**config.mk**
```make
export PLATFORM = ihp-sg13g2
export DESIGN_NAME = vga_timing_gen
export DESIGN_NICKNAME = d
export VERILOG_FILES = /design/src/rtl/vga_pkg.sv /design/src/rtl/vga_axis_counter.sv /design/src/rtl/vga_timing_gen.sv
export SDC_FILE = /design/constraint.sdc
export NUM_CORES = 1
export LEC_CHECK = 0
export BUFFER_PORTS_ARGS = -buffer_cell sg13g2_buf_2
export CORE_MARGIN = 17
export CORE_UTILIZATION = 46
export DETAILED_ROUTE_END_ITERATION = 10
export PLACE_DENSITY = 0.83
export SETUP_SLACK_MARGIN = 0.4
export SLEW_MARGIN = 20
export SYNTH_ARGS = -nofsm -noshare
export SYNTH_HDL_FRONTEND = slang
export SYNTH_SLANG_ARGS = --single-unit
export TNS_END_PERCENT = 30
```
**constraint.sdc**
```tcl
create_clock -name clk -period 1.2 [get_ports clk]
set_input_delay 0 -clock clk [delete_from_list [all_inputs] [get_ports clk]]
set_output_delay 0 -clock clk [all_outputs]
set_load 0.02 [all_outputs]
```
**src/rtl/vga_pkg.sv**
```systemverilog
// Shared VGA timing constants and helpers.
// Defaults describe 640x480@60 on a 25.175 MHz-class pixel tick.
package vga_pkg;

    localparam int H_ACTIVE_DEF = 640;
    localparam int H_FP_DEF     = 16;
    localparam int H_SYNC_DEF   = 96;
    localparam int H_BP_DEF     = 48;

    localparam int V_ACTIVE_DEF = 480;
    localparam int V_FP_DEF     = 10;
    localparam int V_SYNC_DEF   = 2;
    localparam int V_BP_DEF     = 33;

    localparam int CW_DEF       = 10;

    typedef logic [CW_DEF-1:0] coord_t;

    function automatic int total(
        input int active,
        input int fp,
        input int sync,
        input int bp
    );
        return active + fp + sync + bp;
    endfunction

endpackage

```
**src/rtl/vga_axis_counter.sv**
```systemverilog
// One raster axis: counts 0..TOTAL-1 on each inc, flags the wrap.
// wrap is combinational so the next axis can advance on the same edge.
module vga_axis_counter #(
    parameter int TOTAL = 800,
    parameter int WIDTH = 10
) (
    input  logic             clk,
    input  logic             rst,
    input  logic             inc,
    output logic [WIDTH-1:0] count,
    output logic             wrap
);

    localparam logic [WIDTH-1:0] LAST = WIDTH'(TOTAL - 1);

    if (TOTAL < 2 || ((TOTAL - 1) >> WIDTH) != 0) begin : g_bad_width
        $error("vga_axis_counter: WIDTH too narrow for TOTAL-1");
    end

    assign wrap = inc && (count == LAST);

    // Position register: clear on reset, step or wrap on each increment.
    always_ff @(posedge clk) begin
        if (rst) begin
            count <= '0;
        end else if (inc) begin
            count <= wrap ? '0 : count + 1'b1;
        end
    end

endmodule

```
**src/rtl/vga_timing_gen.sv**
```systemverilog
// VGA raster timing: H/V counters plus decoded syncs, blanking, strobes.
// Define VGA_TIMING_FRAME_CNT_EN to add the 16-bit completed-frame counter.
module vga_timing_gen
    import vga_pkg::*;
#(
    parameter int H_ACTIVE = H_ACTIVE_DEF,
    parameter int H_FP     = H_FP_DEF,
    parameter int H_SYNC   = H_SYNC_DEF,
    parameter int H_BP     = H_BP_DEF,
    parameter int V_ACTIVE = V_ACTIVE_DEF,
    parameter int V_FP     = V_FP_DEF,
    parameter int V_SYNC   = V_SYNC_DEF,
    parameter int V_BP     = V_BP_DEF,
    parameter bit HS_POL   = 1'b0,
    parameter bit VS_POL   = 1'b0,
    parameter int CW       = CW_DEF
) (
    input  logic          clk,
    input  logic          rst,
    input  logic          pix_en,
    output logic [CW-1:0] h_count,
    output logic [CW-1:0] v_count,
    output logic          hsync,
    output logic          vsync,
    output logic          active,
    output logic [CW-1:0] x,
    output logic [CW-1:0] y,
    output logic          line_start,
    output logic          frame_start
`ifdef VGA_TIMING_FRAME_CNT_EN
    ,
    output logic [15:0]   frame_cnt
`endif
);

    localparam int H_TOTAL = total(H_ACTIVE, H_FP, H_SYNC, H_BP);
    localparam int V_TOTAL = total(V_ACTIVE, V_FP, V_SYNC, V_BP);

    localparam logic [CW-1:0] H_ACT = CW'(H_ACTIVE);
    localparam logic [CW-1:0] V_ACT = CW'(V_ACTIVE);
    localparam logic [CW-1:0] HS_BEG = CW'(H_ACTIVE + H_FP);
    localparam logic [CW-1:0] HS_END = CW'(H_ACTIVE + H_FP + H_SYNC);
    localparam logic [CW-1:0] VS_BEG = CW'(V_ACTIVE + V_FP);
    localparam logic [CW-1:0] VS_END = CW'(V_ACTIVE + V_FP + V_SYNC);

    if (H_ACTIVE == 0 || H_FP == 0 || H_SYNC == 0 || H_BP == 0 ||
        V_ACTIVE == 0 || V_FP == 0 || V_SYNC == 0 || V_BP == 0)
    begin : g_bad_timing
        $error("vga_timing_gen: zero-length timing segment");
    end

    if (((H_TOTAL - 1) >> CW) != 0 || ((V_TOTAL - 1) >> CW) != 0)
    begin : g_bad_cw
        $error("vga_timing_gen: CW too narrow for H/V totals");
    end

    logic h_wrap;
    logic v_wrap;
    logic in_hs;
    logic in_vs;

    vga_axis_counter #(
        .TOTAL (H_TOTAL),
        .WIDTH (CW)
    ) u_h (
        .clk   (clk),
        .rst   (rst),
        .inc   (pix_en),
        .count (h_count),
        .wrap  (h_wrap)
    );

    // V steps on the very tick H wraps, so there is no dead cycle.
    vga_axis_counter #(
        .TOTAL (V_TOTAL),
        .WIDTH (CW)
    ) u_v (
        .clk   (clk),
        .rst   (rst),
        .inc   (h_wrap),
        .count (v_count),
        .wrap  (v_wrap)
    );

    assign in_hs = (h_count >= HS_BEG) && (h_count < HS_END);
    assign in_vs = (v_count >= VS_BEG) && (v_count < VS_END);

    assign hsync  = in_hs ? HS_POL : !HS_POL;
    assign vsync  = in_vs ? VS_POL : !VS_POL;
    assign active = (h_count < H_ACT) && (v_count < V_ACT);

    assign x = active ? h_count : '0;
    assign y = active ? v_count : '0;

    assign line_start  = pix_en && (h_count == '0);
    assign frame_start = line_start && (v_count == '0);

`ifdef VGA_TIMING_FRAME_CNT_EN
    // Completed-frame count, bumped when both axes wrap together.
    always_ff @(posedge clk) begin
        if (rst) begin
            frame_cnt <= '0;
        end else if (v_wrap) begin
            frame_cnt <= frame_cnt + 16'd1;
        end
    end
`else
    logic v_wrap_unused;
    assign v_wrap_unused = v_wrap;
`endif

endmodule
```
# Yosys cells after proc, flatten, opt, wreduce, memory -nomap -nowiden
# Index checks and enable logic that the tools add are counted.
dict set report word_totals {
  reg_bits 20
  latch_bits 0
  ramBits 0
  romBits 0
  inputBits 3
  out_inout_bits 45
  mem_count 0
}
dict set report op_classes {
  add_sub_neg 2
  mul 0
  div 0
  magnitude_cmp 6
  n_eq_ne 2
  n_shift 0
  n_mux 6
  bitwise 0
  n_reduce_logical 9
}
# operator n
set op_table {}
lappend op_table {{10-bit two-way mux} 4}
lappend op_table {{10-bit by 1-bit adder with 10-bit output (second input constant)} 2}
lappend op_table {{10-bit == test (second input constant)} 2}
lappend op_table {{10-bit zero test} 2}
lappend op_table {{10-bit < comparator (second input constant)} 2}
lappend op_table {{10-bit by 9-bit < comparator with 1-bit output (second input constant)} 2}
lappend op_table {{10-bit >= comparator (second input constant)} 1}
lappend op_table {{10-bit by 9-bit >= comparator with 1-bit output (second input constant)} 1}
lappend op_table {{1-bit logical AND} 7}
lappend op_table {{1-bit two-way mux} 2}

# Logic depth before layout (Yosys ltp)
# Gate-level depths: netlist (run 1).
dict set report depth {
  ltp_word 4
  ltp_mapped 7
}

# Modules after synthesis
# Synthesis (run 1) repeated with hierarchy kept, for this count alone.
dict set report hier_totals {
  cells_unflattened 168
  hier_area_um2 2429.5
}
# mod n_inst cells_per_inst area_each_um2
set by_module_without_submodules {}
lappend by_module_without_submodules {{vga_axis_counter (u_v)} 1 53 950.7}
lappend by_module_without_submodules {{vga_axis_counter (u_h)} 1 52 898.1}
lappend by_module_without_submodules {vga_timing_gen 1 63 580.6}

# Worst setup path before layout (run 1)
# No wires, ideal clock.
dict set report synth_timing {
  path_type {reg-to-reg}
  start {register u_h.count[0]}
  end {register u_v.count[6]}
  setup_ns 0.125
  t_arrival_ns 1.100
  required_ns 1.075
  setup_slack_ns -0.025
  stages_incl_launch_ff 8
  n_path_buf 2
  cell_sequence {dfrbpq_1 > and4_1 > and3_1 > buf_8 > nand4_1 > buf_4 > or3_1 > a21oi_1}
}
dict set report synth_via {
  elab_chain_cells 4
}
# element line
set synth_rtl {}
lappend synth_rtl {{start, declared} vga_axis_counter.sv:10} ;# output logic [WIDTH-1:0] count,
lappend synth_rtl {{start signal, assigned} vga_axis_counter.sv:27} ;# count <= wrap ? '0 : count + 1'b1;
lappend synth_rtl {{10-bit == test (*)} vga_axis_counter.sv:20} ;# assign wrap = inc && (count == LAST);
lappend synth_rtl {{1-bit logical AND (*)} vga_axis_counter.sv:20}
lappend synth_rtl {{1-bit logical AND} vga_axis_counter.sv:20}
lappend synth_rtl {{10-bit two-way mux} vga_axis_counter.sv:27}
lappend synth_rtl {{end signal, assigned} vga_axis_counter.sv:27}
lappend synth_rtl {{end, declared} vga_axis_counter.sv:10}
# Mark *: on every way between the ends. The rest lies on a longest branch, timed or not.
# A chain may end at the register's enable or synchronous reset.

# Final worst setup path (run 1)
dict set report layout_timing {
  start {register u_h.count[0]}
  end {register u_v.count[9]}
}
# Same word-level chain as after synthesis.

==> run_results.csv, run 1 <==
group,metric,value,unit
pwr,powerDensity,356,nW/um2
cells_and_area,multi_input_area,1160,um2
timing,relSlewSlack,88.4,%
place,place_area,2770,um2
timing,final_max_slew_viol_count,0,
timing,hold_viol,4,
critical_path,worstPathRequired,1270,ps
critical_path,crit_arrival,1250,ps
critical_path,critical_path_class,"reg -> reg",
clocking,cts_buffers,5,
critical_path,worstPathCellList,"and4_1, and3_2, buf_8, buf_1, nand4_1, xor2_1, nor2_1",
cells_and_area,nets,251,
min_path,min_path_cells,2,
clocking,cts_root_buffer,"buf_2",
cells_and_area,nFillCells,160,
clocking,clk_path_buf_depth,2,
yosys,ys_top_cells_by_area,"dfrbpq_1, and2_1, xor2_1, nor2_1, xnor2_1",
global_route,grt_pass1_wl,8640,um
critical_path,path_delay_family,"simple AND/OR/NAND/NOR gates",
timing,final.setup_skew,11.4,ps
critical_path,cpPeakStageDelay,230,ps
timing,fin_crit,1170,ps
clocking,cts_sinks,20,
timing,fmax,852,MHz
global_route,grt_pass1_vias,1246,
pwr,max-vdd-ir-drop,0.00355,V
critical_path,reg2reg_from,"u_h.count[0]",
place,gp_congestion,0.546,
yosys,synth_cell_types,26,
critical_path,cp-start-kind,"flop",
floorplanning,fp.dieH,103,um
critical_path,end_kind,"flop",
floorplanning,fp.dieW,103,um
detailed_routing,wl_metal3,2380,um
critical_path,worst-path-max-fanout,5,
min_path,whs_endpoint,"u_v.count[5]",
outcome,violations,"negative hold slack",
detailed_routing,wl,6820,um
global_route,grt_start_max_net_pins,9,
detailed_routing,vias,1429,
global_route,gr-total-overflow,0,
clocking,clkTransAtPathRegs,70,ps
floorplanning,num_tap_cells,0,
critical_path,path_buf_inv,2,
yosys,ys_warn_count,1,
detailed_routing,ant_nets,0,
timing,final.period_utilization,97.8,%
critical_path,r2r-end,"u_v.count[9]",
cells_and_area,ff_latch_area,1010,um2
timing,drv_fanout,0,
critical_path,critPathSlowestCell,"dfrbpq_2",
detailed_routing,routedWlPerCell,27.4,um
yosys,synth_largest_area_cell,"dfrbpq_1",
cells_and_area,syn2layout_area_growth,63.1,%
min_path,min_path_type,"in -> reg",
yosys,avgSynthCellArea,15.7,um2
cells_and_area,design_area,3580,um2
global_route,grt_use_total,7.44,%
detailed_routing,viasPerCell,5.74,
critical_path,regToRegSetupSlack,30,ps
detailed_routing,remaining_drc_errors,0,
floorplanning,core-area,4410,um2
place,dp_hpwl,3940,um
clocking,clock_latency,200,ps
pwr,p_leak,90.5,nW
detailed_routing,dr.max_layer_used,"Metal5",
detailed_routing,route.metal4.wl,595,um
yosys,synth_top_area_share,44.6,%
timing,holdWs,-43.5,ps
cells_and_area,diodes,0,
timing,finalSetupViolCount,0,
floorplanning,die_area,10600,um2
detailed_routing,wl_metal2,3820,um
critical_path,reg2regPathDepth,7,
cells_and_area,drive_gt1_share,38.6,%
floorplanning,io-pin-count,48,
floorplanning,start_util,49.8,%
detailed_routing,first_iter_violations,209,
timing,tightest_slew,290,ps
job,maxCapViolations,0,
clocking,cts_tree,"done",
place,io_buffers,46,
timing,rsz0062_at_grt,"true",
yosys,postSynthCellCount,140,
floorplanning,rows,17,
min_path,hold_start,"rst",
pwr,p_total,0.00128,W
outcome,status,"finished, violations left",
clocking,h-tree-depth,2,
yosys,yosysSeqAreaShare,44.6,%
global_route,antenna_found_initial,0,
detailed_routing,first_pass_iters,4,
yosys,ys_seq_elements,20,
yosys,syn_area,2200,um2
metrics by stage:
stage	setup TNS [ps]	worst slack, ps	utilization, %	hold slack [ps]	instances
floorplan	0	41.3	-	106	159
global placement	0	80.0	62.9	151	210
detailed placement	0	7.05	62.9	157	210
CTS	0	62.0	69.5	-53.7	237
global route	-273	-75.3	81.2	-67.6	249
finish	0	26.5	81.2	-43.5	249
cells in the mapped netlist:
library cell and number:
a21o_1 1, a21oi_1 3, and2_1 23, and3_1 1
and4_1 5, buf_1 5, buf_4 1, buf_8 1
dfrbpq_1 20, inv_1 4, mux2_2 1, nand2_1 4
nand2b_1 1, nand3_1 9, nand4_1 6, nor2_1 19
nor2b_1 1, nor3_1 6, nor4_1 3, nor4_2 1
o21ai_1 3, or3_1 4, tiehi 1, tielo 1
xnor2_1 6, xor2_1 10
how the worst max path moves through the flow:
| stage | endpoint | slack [ps] | startpoint | cells after the start |
|---|---|---|---|---|
| 5_1_grt | frame_start | -80 | u_h.count[0] | 5 |
| 6_report | u_v.count[9] | 30 | u_h.count[0] | 7 |
| 4_1_cts | u_v.count[8] | 60 | u_h.count[1] | 6 |
| 3_3_place_gp | u_v.count[7] | 80 | u_h.count[1] | 6 |
| 3_5_place_dp | u_v.count[3] | 7 | u_h.count[0] | 6 |
| 2_1_floorplan | u_v.count[6] | 40 | u_h.count[1] | 7 |
power breakdown:
group	internal, W	switching [W]
registers	0.000905	0.00000496
logic	0.0000386	0.0000564
clock network	0.000111	0.000160
total	0.00105	0.000221
kinds of logic after synthesis:
group           Yosys count  synth area share, %
other cells               2                0.661
simple gates             83                 35.8
flops                    20                 44.6
xor+xnor                 16                 10.6
buf+inv                  11                 4.38
mux                       1                0.909
compound gates            7                 3.06
sequential cells by signal, summed over array words and instances (netlist names):
register,count
u_h.count,10
u_v.count,10
worst register-to-register path, stage by stage, from the launching register on:
cell      delay, ps
dfrbpq_2        230
and4_1          180
and3_2          160
buf_8            90
buf_1            70
nand4_1         120
xor2_1          130
nor2_1           70
metal layers:
metal	track usage (%)	vias up
Metal5	0	-
Metal4	0.869	4
Metal3	8.93	83
Metal1	-	684
Metal2	21.9	658
final cells by class:
cell class	instances	area share, %
Timing Repair Buffer	89	32.9
Tie cell	21	4.26
Clock buffer	8	1.87
Sequential cell	20	28.1
Multi-Input combinational cell	107	32.3
Inverter	4	0.659
cells in the final DEF, fill, tap and decap left out, drive strengths merged, types with 5 or more instances in the layout:
cell type,Yosys,final
xnor2,6,6
nor2,19,19
xor2,10,10
buf,7,97
nand3,9,9
nor3,6,6
dfrbpq,20,20
and4,5,5
tiehi,1,20
and2,23,23
nand4,6,6
what timing repair did:
item	4_1_cts	5_1_grt
pin swaps	6	20
setup buffers	19	12
endpoints found under the setup margin	39	40
gates resized for setup	20	45
endpoints found under the hold margin	4	4
Power figures use the tool's default switching activity.
==> run 2, diff against run 1 <==
--- a/config.mk
+++ b/config.mk
@@ -10,7 +10,7 @@
 export CORE_UTILIZATION = 46
 export DETAILED_ROUTE_END_ITERATION = 10
 export PLACE_DENSITY = 0.83
-export SETUP_SLACK_MARGIN = 0.4
+export SETUP_SLACK_MARGIN = 0.5
 export SLEW_MARGIN = 20
 export SYNTH_ARGS = -nofsm -noshare
 export SYNTH_HDL_FRONTEND = slang
==> run 2 against run 1 <==
  * The run still ends with negative hold slack unresolved
  * Total power increased by 0.27%
  * First-iteration DRC count decreased by 0.48%
  * Core utilization increased by 1.2 points
  * Via count increased by 4.9%
  * Setup slack got worse by 7.9 ps
  * Sequential cell count unchanged
  * Register-to-register slack about the same
  * Design area increased by 1.5%
  * Critical path depth unchanged
  * Global-route usage unchanged
  * Maximum frequency decreased by 0.67%
  * Non-clock buffer count unchanged
==> run_results.csv, run 2 (synthesized netlist as in run 1, its figures left out) <==
group,metric,value,unit
detailed_routing,vias,1499,
pwr,p_leak,90.0,nW
detailed_routing,wl,7010,um
timing,holdWs,-42.3,ps
floorplanning,fp.dieW,103,um
place,dp_hpwl,3940,um
pwr,p_seq_share,71.1,%
detailed_routing,ant_nets,0,
detailed_routing,remaining_drc_errors,0,
global_route,gr-total-overflow,0,
critical_path,cpPeakStageDelay,220,ps
clocking,clk_path_buf_depth,2,
cells_and_area,design_area,3630,um2
cells_and_area,top_regs,"u_h.count (10), u_v.count (10)",
cells_and_area,syn2layout_area_growth,65.5,%
cells_and_area,drive_gt1_share,40.6,%
pwr,p_int,0.00105,W
critical_path,path_buf_inv,2,
timing,hold_viol,4,
clocking,clkTransAtPathRegs,70,ps
job,maxCapViolations,0,
floorplanning,num_tap_cells,0,
pwr,max-vdd-ir-drop,0.00348,V
timing,tightest_slew,243,ps
floorplanning,io-pin-count,48,
floorplanning,die_area,10600,um2
clocking,h-tree-depth,2,
timing,setup_slack,18.6,ps
clocking,cts_buffers,5,
global_route,grt_pass1_vias,1246,
pwr,clockPowerShare,21.4,%
global_route,grt_use_total,7.44,%
critical_path,worstPathCellList,"and4_1, and3_2, buf_8, buf_1, nand4_1, xor2_1, nor2_1",
clocking,cts_root_buffer,"buf_2",
timing,fin_crit,1180,ps
floorplanning,rows,17,
timing,final_max_slew_viol_count,0,
critical_path,worstPathRequired,1270,ps
detailed_routing,routedWlPerCell,28.2,um
clocking,cts_tree,"done",
critical_path,cp-start-kind,"flop",
timing,relSlewSlack,90.3,%
global_route,grt_pass1_wl,8640,um
timing,rsz0062_at_grt,"true",
timing,finalSetupViolCount,0,
place,place_area,2770,um2
floorplanning,start_util,49.8,%
pwr,power_switching,0.000225,W
clocking,cts_sinks,20,
detailed_routing,first_pass_iters,4,
critical_path,critical_path_class,"reg -> reg",
timing,final.setup_skew,14.9,ps
critical_path,worst-path-max-fanout,5,
cells_and_area,mostFrequentLayoutCells,"buf_2, buf_8, buf_1",
floorplanning,core-area,4410,um2
outcome,status,"finished, violations left",
clocking,clock_latency,210,ps
place,dp_slack,7.05,ps
timing,fmax,846,MHz
place,gp_congestion,0.546,
timing,drv_fanout,0,
outcome,violations,"negative hold slack",
critical_path,path_delay_family,"simple AND/OR/NAND/NOR gates",
detailed_routing,viasPerCell,6.02,
detailed_routing,first_iter_violations,208,
pwr,powerDensity,352,nW/um2
critical_path,crit_arrival,1250,ps
global_route,grt_start_max_net_pins,9,
min_path,min_path_type,"in -> reg",
cells_and_area,nFillCells,156,
critical_path,critPathSlowestCell,"dfrbpq_2",
pwr,netSwitchingFraction,17.6,%
place,io_buffers,46,
global_route,antenna_found_initial,0,
cells_and_area,layout_commonest_cell,"buf_2",
cells_and_area,final_core_utilization,82.4,%
timing,final.period_utilization,98.4,%
cells_and_area,nets,251,
pwr,comb_power_share,7.5,%
floorplanning,fp.dieH,103,um
critical_path,end_kind,"flop",
cells_and_area,diodes,0,
run 2: changes by cell type in the layout (fill, tap and decap cells not counted):
cell	before	now
buf_1	31	26
buf_2	40	42
buf_8	24	27
run 2: what timing repair did:
| item | CTS | global route |
|---|---|---|
| gates resized for setup | 20 | 53 |
| setup buffers | 19 | 12 |
| hold endpoints to repair | 4 | 4 |
| pin swaps | 6 | 20 |
| setup endpoints to repair | 41 | 50 |
run 2: final timing paths:
| check | from | end | slack (ps) | cells past startpoint |
|---|---|---|---|---|
| min reg2reg | u_v.count[7] | u_v.count[7] | 370 | 2 |
| max reg2reg | u_h.count[1] | u_v.count[9] | 20 | 7 |
| min | rst | u_v.count[5] | -40 | 2 |
| max | u_h.count[1] | u_v.count[9] | 20 | 7 |
run 2: power groups by stage:
stage / registers [W] / logic (W) / clock network [W]
floorplan: 0.000931 / 0.0000378 / 0
global placement: 0.000927 / 0.0000648 / 0
detailed placement: 0.000929 / 0.0000660 / 0
CTS: 0.000909 / 0.0000769 / 0.000267
global route: 0.000907 / 0.000104 / 0.000304
finish: 0.000909 / 0.0000964 / 0.000273
run 2: worst register-to-register path, delay by kind of cell (launching register included):
family / cells / stage delay, ps
simple gates: 4 / 530
xor+xnor: 1 / 140
buf+inv: 2 / 160
flops: 1 / 220
run 2: final cells by class:
cell class              instances  area, um2  area share [%]
inverters                       4       23.6           0.649
multi-input cells             107       1160            31.8
clock buffers                   8       67.1            1.85
flip-flops and latches         20       1010            27.7
repair buffers                 89       1230            33.8
tie cells                      21        152            4.19
run 2: per-stage QoR:
stage / setup TNS [ps] / power (W) / cells / hold WS (ps)
after global routing: -268 / 0.00132 / 249 / -67.6
final: 0 / 0.00128 / 249 / -42.3
after global placement: 0 / 0.000992 / 210 / 151
after detailed placement: 0 / 0.000995 / 210 / 157
after floorplan: 0 / 0.000969 / 159 / 106
after CTS: 0 / 0.00125 / 237 / -53.7
run 2: per-layer routing:
layer	track usage (%)	routed length [um]
Metal4	0.869	602
Metal5	0	18
Metal3	8.93	2370
Metal2	21.9	4020
